<file path="config.mk">
export PLATFORM = asap7
export DESIGN_NAME = mcc_xbar_seq
export DESIGN_NICKNAME = d
export VERILOG_FILES = /design/src/rtl/mcc_xbar_seq.sv
export SDC_FILE = /design/constraint.sdc
export NUM_CORES = 2
export LEC_CHECK = 0
export BUFFER_PORTS_ARGS = -buffer_cell BUFx3_ASAP7_75t_R
export CAP_MARGIN = 5
export CORE_MARGIN = 0.5
export CORE_UTILIZATION = 53
export CORNER = TC
export CTS_CLUSTER_SIZE = 14
export DETAILED_ROUTE_END_ITERATION = 16
export PLACE_DENSITY = 0.76
export SYNTH_ARGS = -nofsm -noshare
export SYNTH_HDL_FRONTEND = slang
export SYNTH_HIERARCHICAL = 1
export SYNTH_MINIMUM_KEEP_SIZE = 0
export SYNTH_SLANG_ARGS = --single-unit
export TNS_END_PERCENT = 30
</file>
<file path="constraint.sdc">
# times in ps, capacitances in fF
create_clock -name clk -period 890 [get_ports clk]
set_input_delay 178 -clock clk [delete_from_list [all_inputs] [get_ports clk]]
set_output_delay 178 -clock clk [all_outputs]
set_load 0.5 [all_outputs]
</file>
<file path="src/rtl/mcc_xbar_seq.sv">
// Diagonal sequencer for the memristor crossbar: buffers b/x, programs and senses
// each diagonal, accumulates per-row ADC samples with saturation, and emits y.

module mcc_xbar_lane #(
  parameter int LANE   = 0,
  parameter int DIM_W  = 5,
  parameter int DATA_W = 8,
  parameter int ACC_W  = 12
) (
  input  logic              clk,
  input  logic              rst,
  input  logic              cap_en_i,
  input  logic              acc_en_i,
  input  logic              last_i,
  input  logic              sel_en_i,
  input  logic [DIM_W-1:0]  d_i,
  input  logic [DATA_W-1:0] adc_i,
  output logic [DIM_W-1:0]  mux_sel_o,
  output logic [ACC_W-1:0]  y_o
);
  logic [DATA_W-1:0] adc_q;
  logic [ACC_W-1:0]  acc_q, y_q, sat;
  logic [ACC_W:0]    sum;

  assign sum = {1'b0, acc_q} + {1'b0, ACC_W'(adc_q)};
  assign sat = sum[ACC_W] ? '1 : sum[ACC_W-1:0];

  // Diagonal d pairs row i with column (i + d) mod N; the narrow add wraps for free.
  assign mux_sel_o = sel_en_i ? (DIM_W'(LANE) + d_i) : '0;
  assign y_o       = y_q;

  always_ff @(posedge clk) begin
    if (rst) begin
      adc_q <= '0;
      acc_q <= '0;
      y_q   <= '0;
    end else begin
      if (cap_en_i) adc_q <= adc_i;
      if (acc_en_i) begin
        if (last_i) begin
          y_q   <= sat;
          acc_q <= '0;
        end else begin
          acc_q <= sat;
        end
      end
    end
  end
endmodule

module mcc_xbar_seq #(
  parameter int XBAR_SIZE      = 32,
  parameter int XBAR_DIM_WIDTH = 5,
  parameter int DATA_WIDTH     = 8,
  parameter int ACC_WIDTH      = 12,
  parameter int PROG_CYCLES    = 4
) (
  input  logic                                clk,
  input  logic                                rst,
  input  logic [XBAR_SIZE*DATA_WIDTH-1:0]     x_values_in,
  input  logic                                x_valid_in,
  input  logic [DATA_WIDTH-1:0]               b_value_in,
  input  logic [XBAR_DIM_WIDTH-1:0]           b_offset_in,
  input  logic                                b_valid_in,
  input  logic [XBAR_DIM_WIDTH-1:0]           diag_in,
  input  logic                                diag_go_in,
  input  logic                                diag_last_in,
  output logic                                busy_out,
  output logic [XBAR_SIZE*DATA_WIDTH-1:0]     dac_out,
  output logic                                dac_valid_out,
  output logic                                dac_mode_out,
  output logic [XBAR_SIZE*XBAR_DIM_WIDTH-1:0] mux_sel,
  input  logic [XBAR_SIZE*DATA_WIDTH-1:0]     adc_in,
  input  logic                                adc_valid_in,
  output logic [XBAR_SIZE*ACC_WIDTH-1:0]      y_values_out,
  output logic                                y_values_valid
);
  localparam int CNT_W = (PROG_CYCLES > 1) ? $clog2(PROG_CYCLES) : 1;

  typedef enum logic [2:0] {IDLE, PROG, SENSE, ACC, DONE} state_t;

  state_t                                    state_q, state_d;
  logic [CNT_W-1:0]                          cnt_q, cnt_d;
  logic [XBAR_DIM_WIDTH-1:0]                 d_q;
  logic                                      last_q, busy_q;
  logic [XBAR_SIZE-1:0][DATA_WIDTH-1:0]      b_buf_q, x_q;
  logic [XBAR_SIZE-1:0][XBAR_DIM_WIDTH-1:0]  mux_vec;
  logic [XBAR_SIZE-1:0][ACC_WIDTH-1:0]       y_vec;
  logic                                      in_prog, in_sense, in_idle;

  assign in_idle  = (state_q == IDLE);
  assign in_prog  = (state_q == PROG);
  assign in_sense = (state_q == SENSE);

  always_comb begin
    state_d = state_q;
    cnt_d   = cnt_q;
    case (state_q)
      IDLE: if (diag_go_in) begin
        state_d = PROG;
        cnt_d   = '0;
      end
      PROG: begin
        if (cnt_q == CNT_W'(PROG_CYCLES - 1)) state_d = SENSE;
        else                                  cnt_d   = cnt_q + CNT_W'(1);
      end
      SENSE:   if (adc_valid_in) state_d = ACC;
      ACC:     state_d = last_q ? DONE : IDLE;
      DONE:    state_d = IDLE;
      default: state_d = IDLE;
    endcase
  end

  always_ff @(posedge clk) begin
    if (rst) begin
      state_q <= IDLE;
      cnt_q   <= '0;
      d_q     <= '0;
      last_q  <= 1'b0;
      busy_q  <= 1'b0;
      b_buf_q <= '0;
      x_q     <= '0;
    end else begin
      state_q <= state_d;
      cnt_q   <= cnt_d;
      busy_q  <= (state_d != IDLE);
      // Loads land on the same edge as go, so PROG already sees them.
      if (in_idle) begin
        if (b_valid_in) b_buf_q[b_offset_in] <= b_value_in;
        if (x_valid_in) x_q <= x_values_in;
        if (diag_go_in) begin
          d_q    <= diag_in;
          last_q <= diag_last_in;
        end
      end
    end
  end

  for (genvar g = 0; g < XBAR_SIZE; g++) begin : g_lane
    mcc_xbar_lane #(
      .LANE   (g),
      .DIM_W  (XBAR_DIM_WIDTH),
      .DATA_W (DATA_WIDTH),
      .ACC_W  (ACC_WIDTH)
    ) u_lane (
      .clk       (clk),
      .rst       (rst),
      .cap_en_i  (in_sense && adc_valid_in),
      .acc_en_i  (state_q == ACC),
      .last_i    (last_q),
      .sel_en_i  (in_prog || in_sense),
      .d_i       (d_q),
      .adc_i     (adc_in[g*DATA_WIDTH +: DATA_WIDTH]),
      .mux_sel_o (mux_vec[g]),
      .y_o       (y_vec[g])
    );
  end

  assign busy_out       = busy_q;
  assign dac_valid_out  = in_prog || in_sense;
  assign dac_mode_out   = in_sense;
  assign dac_out        = in_prog ? b_buf_q : (in_sense ? x_q : '0);
  assign mux_sel        = mux_vec;
  assign y_values_out   = y_vec;
  assign y_values_valid = (state_q == DONE);
endmodule

</file>
==> results.cfg <==
[drt]
routed_wl_um = 31750
drc = 0
routedWlPerCell_um = 3.123
ant_nets = 0
drt_first_pass_iters = 4
num_vias = 87510
vias_per_cell = 8.609
drt_iter0_markers = 1953

[global_route]
track_usage_pct = 15.29
grt.overflow.total = 0
grt_max_degree = 158
grt_pass1_vias = 77390
grt_pass1_wl_um = 45860

[synthesis]
synthArstFlopShare_pct = 0
synth_nets = 9348
yosysTopAreaCell = DFFHQNx1
syn_avg_cell_area_um2 = 0.1380
seq_area_frac_synth_pct = 37.29
netlist_top_cells_count = 1548 x DFFHQNx1, 827 x INVx1, 791 x NAND2x1
yosys_register_bits = 1548
netlist_top_cells_area = DFFHQNx1 37%, OAI22x1 7.6%, OA211x2 6.5%, NAND2x1 5.7%, XNOR2x2 4.4%
ys_types = 50
synth_cells = 8775
synth_flop_cell = DFFHQNx1
syn_area_um2 = 1211
synth.top_cell.area_share_pct = 37.29
synth_warnings = 64
synth_most_common_cell = DFFHQNx1

[setup_path]
cp-end-kind = output pin
cp_cell_sequence = INVx1, OR3x1, BUFx3, BUFx6f, OAI22x1, BUFx3
cp_common_cell = BUFx3
cp.arrival_ps = 565
slowest_stage = DFFHQNx1
worst_ep_required_time_ps = 712
worstSetupPathType = flip-flop to output pin
crit_path_max_incr_delay_ps = 87
crit_path_start_kind = flip-flop
cp_max_fo = 68

[power_and_ir_drop]
powerDensity_nw_per_um2 = 3431
p_leak_nw = 1392
max-vdd-ir-drop_v = 0.002743

[timing]
setup_tns_ps = 0
fmax_ghz = 1.346
slew_headroom_pct = -12.79
rsz0062_at_grt = false
fin_crit_sh_pct = 83.46
maxSlewViolCount = 51
skew_ps = 20.86
tightest_slew_ps = 360.9
setup_viol = 0
fin_crit_ps = 742.8
hold_violations = 0

[cts]
cts_resized = 0
numCtsBuffers = 120
cts.htree.levels = 3
post-cts-setup-buffer-count = 0
cts_root_buf = BUFx16f
cts_hold_buf = 0
clock_latency_ps = 115
cts_num_sinks = 1548
cts_tree = built
clockBufferDepth = 3
clkTransAtPathRegs_ps = 14

[placement]
hpwl_um = 24270
gp_congestion = 0.6353
dp_cells = 10030
portBuffers = 1340

[outcome]
violations = slew limit
status = finished, violations left

[cells_and_area]
diodes = 0
stdcell_count = 10170
post-route-util_pct = 59.51
layout-drive-gt1-share_pct = 44.04
finalNetCount = 10290
area_growth_syn_to_layout_pct = 11.51

[floorplan]
rows = 176
chipWidth_um = 48.79
coreArea_um2 = 2268
die_h_um = 48.79
start_util_pct = 53.36
io_pins = 1341
dieArea_um2 = 2381

[worst_hold_path]
min_path_type = flip-flop to flip-flop

[flow_run]
drv_cap = 0
final timing paths:
path | startpoint | endpoint | slack, ps | depth (start not counted)
worst max register to register | state_q[0] | x_q[162] | 298 | 4
worst min-delay path | g_lane[7].u_lane/y_o[11] | g_lane[7].u_lane/y_o[11] | 52 | 1
worst max-delay path | state_q[0] | dac_out[254] | 147 | 6
worst min register to register | g_lane[7].u_lane/y_o[11] | g_lane[7].u_lane/y_o[11] | 52 | 1
cells in the final DEF, fill, tap and decap left out, types with 158 or more instances in the layout:
master	instances
AOI21x1	165
AO21x1	282
AND2x2	422
OR2x2	446
NOR2x1	158
BUFx3	1361
NAND2x1	791
OA21x2	414
INVx1	820
OA211x2	678
DFFHQNx1	1548
OR3x1	244
MAJx2	203
XNOR2x2	334
OAI22x1	634
where the power goes:
part / internal [mW] / switching (mW) / total, mW
Combinational: 0.169 / 0.177 / 0.348
Clock: 1.34 / 0.791 / 2.13
Sequential: 2.12 / 0.0365 / 2.15
per-layer routing:
metal  wire length [um]  global-route usage (%)  up-vias
M7                    0                       0        -
M6                   37                  0.1641        6
M5                 1978                   5.815       18
M4                 4200                   5.969     1067
M3                14880                   29.94     6048
M2                10660                   33.38    47970
M1                    -                       -    32390
state kept, by name, summed over array words and instances, names as in the netlist:
register / flops
g_lane.u_lane/adc_q: 256
g_lane.u_lane/acc_q: 384
state_q: 3
cnt_q: 2
d_q: 5
last_q: 1
x_q: 256
b_buf_q: 256
busy_out: 1
g_lane.u_lane/y_o: 384
stage by stage:
step / hold slack [ps] / total power, mW / cell area (um2) / setup slack [ps]
CTS: 52.34 / 4.631 / 1349 / 140.6
global route: 52.99 / 4.710 / 1350 / 137.0
finish: 52.07 / 4.631 / 1350 / 147.2
floorplan: 50.17 / 2.455 / 1211 / 68.28
global placement: 51.81 / 2.552 / 1293 / 295.2
detailed placement: 51.95 / 2.553 / 1293 / 284.6
worst max-delay path, delay by kind of cell, from the launching register on:
family	cells	cell delay [ps]
buffers and inverters	4	190
DFF	1	87
AOI/OAI and AO/OA	1	40
and+or+nand+nor	1	39
area by class of cell:
type / instances / area, um2
clock buffers: 122 / 51.95
multi-input cells: 5804 / 667.7
repair buffers: 1385 / 124.2
clock inverters: 7 / 3.645
flip-flops and latches: 1548 / 451.4
fillers: 10810 / 918.5
well taps: 441 / 12.86
inverters: 858 / 38.16
logic make-up (layout without fill, tap and decap cells):
kind of cell | after synthesis | in the layout | share of synthesized area (%)
adder cells (fa/ha/maj) | 239 | 239 | 2.808
flip-flops | 1548 | 1548 | 37.29
XOR/XNOR | 444 | 444 | 5.890
AND/OR/NAND/NOR | 2440 | 2440 | 18.50
AO/OA/AOI/OAI | 2681 | 2681 | 27.96
buffers and inverters | 1423 | 2372 | 7.558
Power figures use the tool's default switching activity.
